==> config.mk <==
export PLATFORM = ihp-sg13g2
export DESIGN_NAME = avst_crdt_tx_ctrl
export DESIGN_NICKNAME = d
export VERILOG_FILES = /design/src/rtl/avst_crdt_tx_ctrl.sv
export SDC_FILE = /design/constraint.sdc
export NUM_CORES = 1
export LEC_CHECK = 0
export BUFFER_PORTS_ARGS = -buffer_cell sg13g2_buf_2
export CORE_MARGIN = 20
export CORE_UTILIZATION = 40
export CTS_CLUSTER_SIZE = 5
export DETAILED_ROUTE_END_ITERATION = 10
export HOLD_SLACK_MARGIN = 0.03
export PLACE_DENSITY = 0.69
export SYNTH_ARGS = -nofsm -noshare
export SYNTH_HDL_FRONTEND = slang
export SYNTH_SLANG_ARGS = --single-unit
==> constraint.sdc <==
create_clock -name i_clk -period 4.5 [get_ports i_clk]
set_input_delay 0.675 -clock i_clk [delete_from_list [all_inputs] [get_ports i_clk]]
set_output_delay 0.675 -clock i_clk [all_outputs]
set_load 0.01 [all_outputs]
==> src/rtl/avst_crdt_tx_ctrl.sv <==
// -----------------------------------------------------------------------------
// avst_crdt_tx_ctrl
// Credit issuer for the AVST credit-control channel. Sits in front of the local
// receive buffer, performs the INIT/INIT_ACK handshake with the peer (the credit
// consumer), advertises INIT_CREDITS after the handshake and then hands back
// every credit the local buffer frees as UPDATE/UPDATE_CNT pulses.
//
// Ports
//   i_clk          clock
//   i_reset        synchronous reset, active-high
//   i_reinit       one-cycle request to restart credit init (e.g. link retrain)
//   i_release      local buffer freed i_release_cnt credits this cycle
//   i_release_cnt  number of credits freed (0 with i_release=1 is a no-op)
//   o_init         credit init request to the peer
//   i_init_ack     peer acknowledges init
//   o_update       credit return strobe
//   o_update_cnt   credits returned with o_update (0 when o_update=0)
//   o_ready        credit channel up (running state)
//   o_err          one-cycle pulse: credit conservation violated
// -----------------------------------------------------------------------------
module avst_crdt_tx_ctrl #(
    parameter int UPDATE_CNT_WIDTH  = 8,
    parameter int RELEASE_CNT_WIDTH = 4,
    parameter int INIT_CREDITS      = 512
) (
    input  logic                         i_clk,
    input  logic                         i_reset,
    input  logic                         i_reinit,
    input  logic                         i_release,
    input  logic [RELEASE_CNT_WIDTH-1:0] i_release_cnt,
    output logic                         o_init,
    input  logic                         i_init_ack,
    output logic                         o_update,
    output logic [UPDATE_CNT_WIDTH-1:0]  o_update_cnt,
    output logic                         o_ready,
    output logic                         o_err
);

    localparam int PW      = $clog2(INIT_CREDITS + 1);
    localparam int MAX_UPD = (2 ** UPDATE_CNT_WIDTH) - 1;
    // Working width for the credit arithmetic: wide enough for the pending
    // count, the per-pulse maximum and a release, plus one carry bit so the
    // overflow comparison against INIT_CREDITS can never wrap.
    localparam int CW_A    = (PW > UPDATE_CNT_WIDTH) ? PW : UPDATE_CNT_WIDTH;
    localparam int CW      = ((CW_A > RELEASE_CNT_WIDTH) ? CW_A : RELEASE_CNT_WIDTH) + 1;

    typedef enum logic [1:0] {
        S_IDLE = 2'd0,
        S_INIT = 2'd1,
        S_RUN  = 2'd2
    } state_t;

    state_t                      r_state;
    state_t                      w_state_nxt;
    logic [PW-1:0]               r_pending;
    logic [PW-1:0]               w_pending_nxt;

    logic                        w_init_nxt;
    logic                        w_update_nxt;
    logic [UPDATE_CNT_WIDTH-1:0] w_update_cnt_nxt;
    logic                        w_ready_nxt;
    logic                        w_err_nxt;

    logic [CW-1:0]               w_pend_ext;
    logic [CW-1:0]               w_sent;
    logic [CW-1:0]               w_left;
    logic [CW-1:0]               w_rel;
    logic [CW-1:0]               w_sum;
    logic                        w_over;

    // Credit arithmetic: amount sent this cycle, remaining backlog and overflow test
    always_comb begin
        w_pend_ext = CW'(r_pending);
        if (w_pend_ext < CW'(MAX_UPD)) begin
            w_sent = w_pend_ext;
        end else begin
            w_sent = CW'(MAX_UPD);
        end
        w_left = w_pend_ext - w_sent;
        if (i_release) begin
            w_rel = CW'(i_release_cnt);
        end else begin
            w_rel = {CW{1'b0}};
        end
        w_sum  = w_left + w_rel;
        // More credits outstanding locally than the buffer holds: the release is bogus.
        w_over = (w_sum > CW'(INIT_CREDITS));
    end

    // State register
    always_ff @(posedge i_clk) begin
        if (i_reset) begin
            r_state <= S_IDLE;
        end else begin
            r_state <= w_state_nxt;
        end
    end

    // Next-state logic; a reinit request overrides everything, including INIT_ACK
    always_comb begin
        w_state_nxt = r_state;
        case (r_state)
            S_IDLE: begin
                w_state_nxt = S_INIT;
            end
            S_INIT: begin
                if (i_init_ack) begin
                    w_state_nxt = S_RUN;
                end else begin
                    w_state_nxt = S_INIT;
                end
            end
            S_RUN: begin
                w_state_nxt = S_RUN;
            end
            default: begin
                w_state_nxt = S_IDLE;
            end
        endcase
        if (i_reinit) begin
            w_state_nxt = S_IDLE;
        end else begin
            w_state_nxt = w_state_nxt;
        end
    end

    // Output/pending next values; everything here is registered on the next edge
    always_comb begin
        w_init_nxt       = 1'b0;
        w_update_nxt     = 1'b0;
        w_update_cnt_nxt = {UPDATE_CNT_WIDTH{1'b0}};
        w_ready_nxt      = 1'b0;
        w_err_nxt        = 1'b0;
        w_pending_nxt    = r_pending;
        if (i_reinit) begin
            // Credits in flight are discarded; the peer is re-initialised from scratch.
            w_pending_nxt = {PW{1'b0}};
        end else begin
            case (r_state)
                S_IDLE: begin
                    w_init_nxt    = 1'b1;
                    w_pending_nxt = {PW{1'b0}};
                end
                S_INIT: begin
                    if (i_init_ack) begin
                        // Whole buffer becomes the backlog; it drains from the next cycle.
                        w_ready_nxt   = 1'b1;
                        w_pending_nxt = PW'(INIT_CREDITS);
                    end else begin
                        // Releases are meaningless before the peer has been told anything.
                        w_init_nxt    = 1'b1;
                        w_pending_nxt = {PW{1'b0}};
                    end
                end
                S_RUN: begin
                    w_ready_nxt      = 1'b1;
                    w_update_nxt     = (w_sent != {CW{1'b0}});
                    w_update_cnt_nxt = UPDATE_CNT_WIDTH'(w_sent);
                    if (w_over) begin
                        w_err_nxt     = 1'b1;
                        w_pending_nxt = PW'(w_left);
                    end else begin
                        w_err_nxt     = 1'b0;
                        w_pending_nxt = PW'(w_sum);
                    end
                end
                default: begin
                    w_pending_nxt = {PW{1'b0}};
                end
            endcase
        end
    end

    // Registered outputs and pending credit counter
    always_ff @(posedge i_clk) begin
        if (i_reset) begin
            o_init       <= 1'b0;
            o_update     <= 1'b0;
            o_update_cnt <= {UPDATE_CNT_WIDTH{1'b0}};
            o_ready      <= 1'b0;
            o_err        <= 1'b0;
            r_pending    <= {PW{1'b0}};
        end else begin
            o_init       <= w_init_nxt;
            o_update     <= w_update_nxt;
            o_update_cnt <= w_update_cnt_nxt;
            o_ready      <= w_ready_nxt;
            o_err        <= w_err_nxt;
            r_pending    <= w_pending_nxt;
        end
    end

endmodule

==> results of run 1 <==
final timing paths:
check,start,to,depth (start not counted)
max reg2reg,r_pending[0],r_pending[3],11
max,i_release_cnt[1],r_pending[3],11
min reg2reg,r_state[1],r_state[0],1
min,r_state[1],r_state[0],1
cell usage after synthesis (all sizes together):
| master | number |
|---|---|
| a21o | 5 |
| a21oi | 23 |
| a221oi | 6 |
| a22oi | 6 |
| and2 | 11 |
| and3 | 4 |
| and4 | 1 |
| buf | 11 |
| dfrbpq | 24 |
| inv | 14 |
| mux2 | 2 |
| nand2 | 14 |
| nand2b | 7 |
| nand3 | 13 |
| nand3b | 1 |
| nand4 | 2 |
| nor2 | 14 |
| nor2b | 6 |
| nor3 | 5 |
| nor4 | 3 |
| o21ai | 15 |
| or2 | 5 |
| or3 | 1 |
| or4 | 2 |
| tiehi | 1 |
| xnor2 | 7 |
| xor2 | 2 |
flip-flops by register name (all words and copies together) (netlist names):
| signal | flops |
|---|---|
| o_err | 1 |
| o_update_cnt | 8 |
| r_state | 2 |
| o_init | 1 |
| o_update | 1 |
| o_ready | 1 |
| r_pending | 10 |
area by class of cell:
type,count,area [µm²],area share
multi-input cells,155,1550,0.468
flip-flops and latches,24,1180,0.355
repair buffers,31,261,0.0789
tie cells,24,174,0.0526
inverters,14,76.2,0.0230
clock buffers,5,72.6,0.0219
power groups by stage:
stage	Combinational [mW]	Sequential, mW	Clock [mW]
5_1_grt	0.0229	0.290	0.0937
4_1_cts	0.0200	0.290	0.0839
2_1_floorplan	0.0140	0.294	0
6_report	0.0204	0.290	0.0810
3_5_place_dp	0.0200	0.294	0
3_3_place_gp	0.0198	0.294	0
per-layer routing:
| metal | vias to the layer above | wire, µm | track usage |
|---|---|---|---|
| Metal5 | - | 0 | 0 |
| Metal3 | 31 | 2360 | 0.0741 |
| Metal1 | 805 | - | - |
| Metal2 | 657 | 2540 | 0.112 |
| Metal4 | 0 | 109 | 0 |
logic make-up after synthesis:
group | after synthesis
flip-flops | 24
AO/OA/AOI/OAI | 55
multiplexers | 2
AND/OR/NAND/NOR | 89
other | 1
buffers and inverters | 25
XOR/XNOR | 9
cell usage in the layout, fill, tap and decap left out:
master    synthesis  layout
a21o_1            5       5
a21oi_1          20      20
a21oi_2           3       3
a221oi_1          6       6
a22oi_1           6       6
and2_1           10      10
and2_2            1       1
and3_1            4       4
and4_1            1       1
buf_1             6      11
buf_2             0      20
buf_4             2       5
dfrbpq_1         24      24
inv_1            14      14
mux2_1            2       2
nand2_1          14      14
nand2b_1          7       7
nand3_1          13      13
nand3b_1          1       1
nand4_1           2       2
nor2_1           14      14
nor2b_1           6       6
nor3_1            5       5
nor4_1            3       3
o21ai_1          15      15
or2_1             5       5
or3_1             1       1
or4_1             2       2
tiehi             1      24
xnor2_1           7       7
xor2_1            2       2
metrics by stage:
step / cells / cell area [µm²]
after floorplan: 228 / 3120
after global placement: 248 / 3240
after detailed placement: 248 / 3240
after CTS: 253 / 3310
after global routing: 253 / 3310
final: 253 / 3310
==> results.py, run 1 <==
metrics = {
    "run_status": {
        "status": "finished, final reports clean",
    },
    "final_layout": {
        "fin_nets": 264,
        "diodes": 0,
        "post-route-util": 0.466,
        "syn2layout_area_growth_pct": 12.1,
        "drive_gt1_frac": 0.115,
        "fill_cells": 451,
    },
    "clock_tree": {
        "clkTransAtPathRegs_ps": 40,
        "htreeDepth": 2,
        "cts_made_buffers": 5,
        "cts_resized": 0,
        "cts_max_path_buffers": 2,
        "postCtsHoldBufs": 0,
        "cts.sinks": 24,
        "postCtsSetupBuffers": 0,
        "root_buffer": "buf_4",
        "cts_tree": "done",
        "clk_latency_ps": 180,
    },
    "global_routing": {
        "grt_overflow": 0,
        "antenna_found_initial": 0,
        "grt.total_usage": 0.0454,
        "grt_max_degree": 9,
        "grt_pass1_vias": 1481,
        "grt_pass1_wl_um": 8520,
    },
    "drt": {
        "drc_errors": 0,
        "route.vias.total": 1493,
        "ant_nets": 0,
        "vias_per_cell": 5.90,
        "detailedRoute.firstIterationViolations": 70,
        "firstDrtPassIters": 6,
        "wl_um": 5010,
        "wl_per_cell_um": 19.8,
    },
    "setup_path": {
        "criticalPathCategory": "primary input to flop",
        "crit_path_start_kind": "primary input",
        "critPathMaxStageDelay_ps": 280,
        "path_buf_inv": 3,
        "crit_required_ps": 4570,
        "regToRegSetupSlack_ps": 2230,
        "cp-end-kind": "flop",
        "cp_top_family": "compound AO/OA/AOI/OAI gates",
        "slowest_stage": "a221oi_1",
        "cp.arrival_ps": 2450,
        "path_cells": "buf_2, inv_1, a221oi_1, a22oi_1, nor4_1, a221oi_1, or4_1, a22oi_1, buf_1, nand3_1, mux2_1",
        "crit_fanout": 8,
    },
    "synth": {
        "ys_warn_count": 1,
        "synthCells": 205,
        "synth_seq_cells": 24,
        "synth_mux_area_frac": 0.0123,
        "synth_top_area_cell": "dfrbpq_1",
        "synth_comb_area_leader": "simple AND/OR/NAND/NOR gates",
        "synth_simple_gate_area_frac": 0.273,
        "synthDistinctLibCells": 31,
        "synth-xor-area-share": 0.0443,
        "ys_seq_area_frac": 0.398,
        "avgSynthCellArea_um2": 14.4,
        "synth_compound_area_frac": 0.195,
        "synth_area_leaders": "dfrbpq_1 40%, a21oi_1 6.1%, o21ai_1 4.6%, nand3_1 4.0%, nand2_1 3.4%",
        "netlist_area_mm2": 0.00295,
        "synth_top_area_share": 0.398,
    },
    "timing": {
        "fmax_mhz": 421,
        "setup_slack_ps": 2120,
        "fin_skew_ps": 1.82,
        "drv_fanout": 0,
        "hold_viol": 0,
        "tightest_slew_ps": 318,
        "setup_violations": 0,
        "tns_ps": 0,
        "worst_hold_slack_ps": 286,
        "relSlewSlack": 0.873,
        "rsz0062_at_grt": "false",
        "fin_crit_ps": 2380,
        "finalCritPeriodShare": 0.528,
        "drv_slew": 0,
    },
    "floorplan": {
        "fp-row-count": 22,
        "die_w_um": 126,
        "initial_core_util": 0.415,
        "tapCellCount": 0,
        "io_pins": 21,
        "die_height_um": 126,
        "die_area_mm2": 0.0159,
        "core_area_mm2": 0.00711,
    },
    "worst_hold_path": {
        "hold_class": "flop to flop",
    },
    "job": {
        "cap_violations": 0,
    },
    "power": {
        "p_comb_frac": 0.052,
        "p_switching_uw": 52.7,
        "clockPowerShare": 0.207,
        "powerDensity_mw_per_mm2": 118,
        "swShare": 0.135,
        "pwr-share-seq": 0.741,
        "p_int_uw": 339,
        "total_power_uw": 392,
        "p_leak_nw": 245,
        "ir_drop_uv": 416,
    },
    "placed_design": {
        "place.gp.congestion": 0.484,
        "portBuffers": 20,
        "pre_cts_slack_ps": 1980,
        "hpwl_um": 4030,
    },
}
(Power assumes the default switching activity.)
==> run 2: changes to the inputs <==
--- a/config.mk
+++ b/config.mk
@@ -5,6 +5,7 @@
 export SDC_FILE = /design/constraint.sdc
 export NUM_CORES = 1
 export LEC_CHECK = 0
+export ABC_AREA = 1
 export BUFFER_PORTS_ARGS = -buffer_cell sg13g2_buf_2
 export CORE_MARGIN = 20
 export CORE_UTILIZATION = 40
==> constraint.sdc (replaced) <==
create_clock -name i_clk -period 2.3 [get_ports i_clk]
set_input_delay 0.345 -clock i_clk [delete_from_list [all_inputs] [get_ports i_clk]]
set_output_delay 0.345 -clock i_clk [all_outputs]
set_load 0.01 [all_outputs]
==> results.py, run 2 <==
metrics = {
    "setup_path": {
        "regToRegSetupSlack_ps": 250,
        "reg2reg_from": "r_pending[0]",
        "cp-end-kind": "flop",
        "crit_fanout": 8,
        "crit_required_ps": 2370,
        "cp.arrival_ps": 2120,
        "r2r_end": "r_pending[1]",
        "criticalPathCategory": "flop to flop",
        "crit_path_start_kind": "flop",
        "r2r.worst_path.cells": 17,
    },
    "drt": {
        "detailedRoute.firstIterationViolations": 36,
        "wl_um": 3870,
        "drc_errors": 0,
        "vias_per_cell": 4.81,
        "ant_nets": 0,
        "route.vias.total": 1216,
        "wl_per_cell_um": 15.3,
        "firstDrtPassIters": 4,
    },
    "global_routing": {
        "antenna_found_initial": 0,
        "grt_max_degree": 9,
        "grt_overflow": 0,
        "grt_pass1_vias": 1214,
        "grt_pass1_wl_um": 6440,
        "grt.total_usage": 0.0398,
    },
    "power": {
        "ir_drop_uv": 1810,
        "p_comb_frac": 0.047,
        "p_switching_uw": 102,
        "p_int_uw": 660,
        "swShare": 0.133,
        "clockPowerShare": 0.208,
        "p_leak_nw": 197,
        "powerDensity_mw_per_mm2": 247,
        "pwr-share-seq": 0.745,
    },
    "floorplan": {
        "die_w_um": 121,
        "fp-row-count": 20,
        "die_height_um": 121,
        "core_area_mm2": 0.00610,
        "initial_core_util": 0.430,
        "die_area_mm2": 0.0146,
        "io_pins": 21,
        "tapCellCount": 0,
    },
    "synth": {
        "synth_area_leaders": "dfrbpq_1 45%, nand2_1 12%, nor2_1 8.0%, inv_1 6.2%, a21oi_1 5.9%",
        "synthCells": 199,
        "synth_top_area_cell": "dfrbpq_1",
        "avgSynthCellArea_um2": 13.2,
        "ys_warn_count": 1,
        "synthFlopType": "dfrbpq_1",
        "synth_most_common_cell": "nand2_1",
        "synthDistinctLibCells": 22,
        "synth_seq_cells": 24,
        "ys_seq_area_frac": 0.448,
        "synth_top_area_share": 0.448,
        "synth.cells.most_frequent": "42 x nand2_1, 30 x inv_1, 29 x nor2_1",
        "netlist_area_mm2": 0.00262,
    },
    "timing": {
        "relSlewSlack": 0.906,
        "finalCritPeriodShare": 0.892,
        "fin_crit_ps": 2050,
        "fmax_mhz": 487,
        "rsz0062_at_grt": "false",
        "worst_hold_slack_ps": 304,
        "tns_ps": 0,
        "setup_violations": 0,
        "hold_viol": 0,
        "tightest_slew_ps": 236,
        "drv_slew": 0,
        "fin_skew_ps": 3.22,
        "drv_fanout": 0,
    },
    "final_layout": {
        "diodes": 0,
        "fin_nets": 264,
        "drive_gt1_frac": 0.186,
        "largest_reg_flops": 10,
        "syn2layout_area_growth_pct": 17.5,
        "top_regs": "r_pending x10, o_update_cnt x8, r_state x2",
        "regMostFlops": "r_pending",
        "layout_common_cells": "42 x nand2_1, 30 x inv_1, 29 x nor2_1",
        "final_common_cell": "nand2_1",
    },
    "clock_tree": {
        "htreeDepth": 2,
        "cts_made_buffers": 5,
        "root_buffer": "buf_4",
        "clk_latency_ps": 190,
        "cts_max_path_buffers": 2,
        "cts_tree": "done",
        "cts.sinks": 24,
        "postCtsHoldBufs": 0,
        "clkTransAtPathRegs_ps": 40,
    },
    "placed_design": {
        "hpwl_um": 3250,
        "place.gp.congestion": 0.504,
        "portBuffers": 20,
    },
    "worst_hold_path": {
        "holdCritStartpoint": "i_init_ack",
        "hold_class": "primary input to flop",
        "whs_path_depth": 2,
        "holdPathEnd": "o_init",
    },
    "job": {
        "cap_violations": 0,
    },
    "run_status": {
        "status": "finished, final reports clean",
    },
}
run 2: kinds of logic after synthesis:
logic type,after synthesis,share of synthesized area
AND/OR/NAND/NOR,108,0.338
flip-flops,24,0.448
AO/OA/AOI/OAI,24,0.0865
other,1,0.00277
XOR/XNOR,9,0.0498
buffers and inverters,33,0.0740
run 2: worst max-delay path: stages, from the launching register on:
cell      delay, ps
dfrbpq_1        230
nand2_2         110
nor2_2           90
nand2_2          70
nand2_1          60
inv_2            60
nor2_1          140
xnor2_1         130
buf_2           130
nand3_1         130
nor2_2          100
nand2_2          70
o21ai_1         170
nand2_2         150
buf_2           150
nand2_1          50
nand2_1          50
nor2_1           60
run 2: cell type report:
type	instances	area, µm²
inverter	31	171
timing repair buffer	28	243
multi-input combinational	141	1240
fill	379	3020
sequential	24	1180
clock buffer	5	72.6
tie	24	174
run 2: power groups by stage:
stage          clock network [mW]  registers, mW  logic [mW]
2_1_floorplan                   0          0.575      0.0245
3_3_place_gp                    0          0.575      0.0342
3_5_place_dp                    0          0.575      0.0346
4_1_cts                     0.165          0.567      0.0348
5_1_grt                     0.178          0.567      0.0403
6_report                    0.159          0.568      0.0355
run 2: worst max-delay path by stage:
stage / endpoint / from / slack [ps]
after floorplan: r_pending[2] / r_pending[8] / 530
after global placement: r_pending[1] / i_release / 270
after detailed placement: r_pending[1] / i_release / 200
after CTS: r_pending[1] / r_pending[0] / 180
after global routing: r_pending[3] / r_pending[0] / 20
final: r_pending[1] / r_pending[0] / 250
run 2: per-layer routing:
layer	wire (µm)	GRT usage	vias to the layer above	part of all wire
Metal5	0	0	-	0
Metal4	25	0	0	0.0065
Metal3	1890	0.0655	10	0.49
Metal2	1960	0.0976	492	0.51
Metal1	-	-	714	-
run 2: repair_timing:
action | in CTS | in global routing
hold endpoints to repair | 0 | 0
setup buffers | 0 | 3
endpoints found under the setup margin | 0 | 4
gates resized for setup | 0 | 1
run 2: stage by stage:
| stage | cell area, µm² | utilization | power (mW) | setup WS, ps | std cells |
|---|---|---|---|---|---|
| final | 3080 | 0.505 | 0.762 | 248 | 253 |
| after CTS | 3060 | 0.501 | 0.767 | 183 | 250 |
| after global routing | 3080 | 0.505 | 0.785 | 20.9 | 253 |
| after global placement | 2980 | 0.489 | 0.609 | 268 | 245 |
| after floorplan | 2790 | - | 0.599 | 530 | 222 |
| after detailed placement | 2980 | 0.489 | 0.609 | 203 | 245 |
==> run 3: changes to the inputs <==
--- a/config.mk
+++ b/config.mk
@@ -7,12 +7,14 @@
 export LEC_CHECK = 0
 export ABC_AREA = 1
 export BUFFER_PORTS_ARGS = -buffer_cell sg13g2_buf_2
+export CELL_PAD_IN_SITES_DETAIL_PLACEMENT = 1
+export CELL_PAD_IN_SITES_GLOBAL_PLACEMENT = 1
 export CORE_MARGIN = 20
 export CORE_UTILIZATION = 40
 export CTS_CLUSTER_SIZE = 5
 export DETAILED_ROUTE_END_ITERATION = 10
 export HOLD_SLACK_MARGIN = 0.03
-export PLACE_DENSITY = 0.69
+export PLACE_DENSITY = 0.84
 export SYNTH_ARGS = -nofsm -noshare
 export SYNTH_HDL_FRONTEND = slang
 export SYNTH_SLANG_ARGS = --single-unit
==> results.py, run 3 (synthesized netlist as in run 2, its figures left out) <==
metrics = {
    "run_status": {
        "status": "finished, final reports clean",
    },
    "job": {
        "cap_violations": 0,
    },
    "drt": {
        "drc_errors": 0,
        "ant_nets": 0,
        "detailedRoute.firstIterationViolations": 43,
        "dr_wl_metal3_um": 2110,
        "wirelength_metal2_um": 2490,
        "wl_per_cell_um": 18.3,
        "highest_layer": "Metal4",
        "firstDrtPassIters": 4,
        "route.metal4.wl_um": 113,
        "route.vias.total": 1272,
        "vias_per_cell": 4.93,
        "wl_um": 4710,
    },
    "worst_hold_path": {
        "holdPathEnd": "r_state[0]",
        "whs_path_depth": 2,
        "holdCritStartpoint": "i_init_ack",
        "hold_class": "primary input to flop",
    },
    "final_layout": {
        "seq_area_mm2": 0.00118,
        "largest_reg_flops": 10,
        "layout_common_cells": "42 x nand2_1, 30 x inv_1, 29 x nor2_1",
        "fin_nets": 269,
        "finalInstanceArea_mm2": 0.00313,
        "multi_input_area_mm2": 0.00125,
        "fill_cells": 488,
        "final_common_cell": "nand2_1",
        "post-route-util": 0.513,
        "top_regs": "r_pending x10, o_update_cnt x8, r_state x2",
        "regMostFlops": "r_pending",
        "syn2layout_area_growth_pct": 19.3,
        "drive_gt1_frac": 0.182,
        "diodes": 0,
    },
    "placed_design": {
        "pre_cts_slack_ps": 127,
        "place.gp.congestion": 0.498,
        "hpwl_um": 3750,
        "portBuffers": 20,
        "dpl_cell_area_mm2": 0.00298,
    },
    "global_routing": {
        "grt_pass1_vias": 1320,
        "grt_overflow": 0,
        "grt_max_degree": 9,
        "grt_pass1_wl_um": 7650,
        "antenna_found_initial": 0,
        "grt.total_usage": 0.0471,
    },
    "setup_path": {
        "reg2reg_from": "r_pending[0]",
        "regToRegSetupSlack_ps": 200,
        "crit_required_ps": 2370,
        "cp.arrival_ps": 2170,
        "r2r_end": "r_pending[7]",
        "r2r.worst_path.cells": 17,
        "crit_path_start_kind": "flop",
        "cp-end-kind": "flop",
        "criticalPathCategory": "flop to flop",
        "crit_fanout": 7,
    },
    "clock_tree": {
        "root_buffer": "buf_4",
        "cts_max_path_buffers": 2,
        "cts.sinks": 24,
        "htreeDepth": 2,
        "cts_tree": "done",
        "cts_made_buffers": 5,
        "clk_latency_ps": 190,
        "clkTransAtPathRegs_ps": 50,
    },
    "timing": {
        "finalCritPeriodShare": 0.912,
        "fin_crit_ps": 2100,
        "setup_violations": 0,
        "hold_viol": 0,
        "rsz0062_at_grt": "false",
        "setup_slack_ps": 203,
        "drv_fanout": 0,
        "tns_ps": 0,
        "fin_skew_ps": 6.40,
        "tightest_slew_ps": 269,
        "drv_slew": 0,
        "fmax_mhz": 477,
        "relSlewSlack": 0.893,
    },
    "floorplan": {
        "die_area_mm2": 0.0146,
        "tapCellCount": 0,
        "fp-row-count": 20,
        "die_w_um": 121,
        "initial_core_util": 0.430,
        "core_area_mm2": 0.00610,
        "io_pins": 21,
        "die_height_um": 121,
    },
    "power": {
        "total_power_uw": 769,
        "p_comb_frac": 0.049,
        "clockPowerShare": 0.214,
        "p_int_uw": 660,
        "p_leak_nw": 167,
        "pwr-share-seq": 0.738,
        "p_switching_uw": 109,
        "ir_drop_uv": 1660,
        "swShare": 0.141,
        "powerDensity_mw_per_mm2": 246,
    },
}
-- run 3: routing by layer --
layer   vias to the layer above  GRT usage
Metal5                        -          0
Metal4                        0          0
Metal3                       18     0.0746
Metal2                      529      0.119
Metal1                      725          -
-- run 3: how the worst max path moves through the flow --
stage,to,startpoint
4_1_cts,r_pending[0],r_pending[8]
3_5_place_dp,r_pending[0],i_release
3_3_place_gp,r_pending[1],i_release
5_1_grt,r_pending[1],r_pending[0]
6_report,r_pending[7],r_pending[0]
2_1_floorplan,r_pending[2],r_pending[8]
-- run 3: critical path, cell delays in order (launching register included) --
cell and delay [ps]:
dfrbpq_1 230, nand2_2 110, nor2_2 100, nand2_2 80, nand2_1 70, inv_2 60
nor2_1 150, xnor2_1 240, nand3_1 170, nor2_2 100, nand2_2 70, xnor2_1 130
nand2_2 70, nand2_2 110, buf_1 130, nand2_1 40, nand2_1 50, nor2_1 60
-- run 3: power by group through the flow --
stage / Combinational (mW) / Sequential [mW] / Clock, mW
floorplan: 0.0245 / 0.575 / 0
global placement: 0.0345 / 0.575 / 0
detailed placement: 0.0357 / 0.575 / 0
CTS: 0.0360 / 0.567 / 0.170
global route: 0.0427 / 0.567 / 0.184
finish: 0.0374 / 0.568 / 0.164
-- run 3: per-stage QoR --
| step | hold slack [ps] | cells |
|---|---|---|
| 3_3_place_gp | 307 | 245 |
| 4_1_cts | 303 | 250 |
| 6_report | 306 | 258 |
| 2_1_floorplan | 287 | 222 |
| 3_5_place_dp | 311 | 245 |
| 5_1_grt | 301 | 258 |
-- run 3: timing repair --
action,4_1_cts,5_1_grt
hold buffers,0,0
setup buffers,0,8
resized for setup,0,3
endpoints found under the setup margin,0,5
-- run 3: cell type report --
type,count,share of cell area
Sequential cell,24,0.376
Inverter,31,0.0545
Timing Repair Buffer,33,0.0905
Clock buffer,5,0.0232
Tie cell,24,0.0557
Multi-Input combinational cell,141,0.400
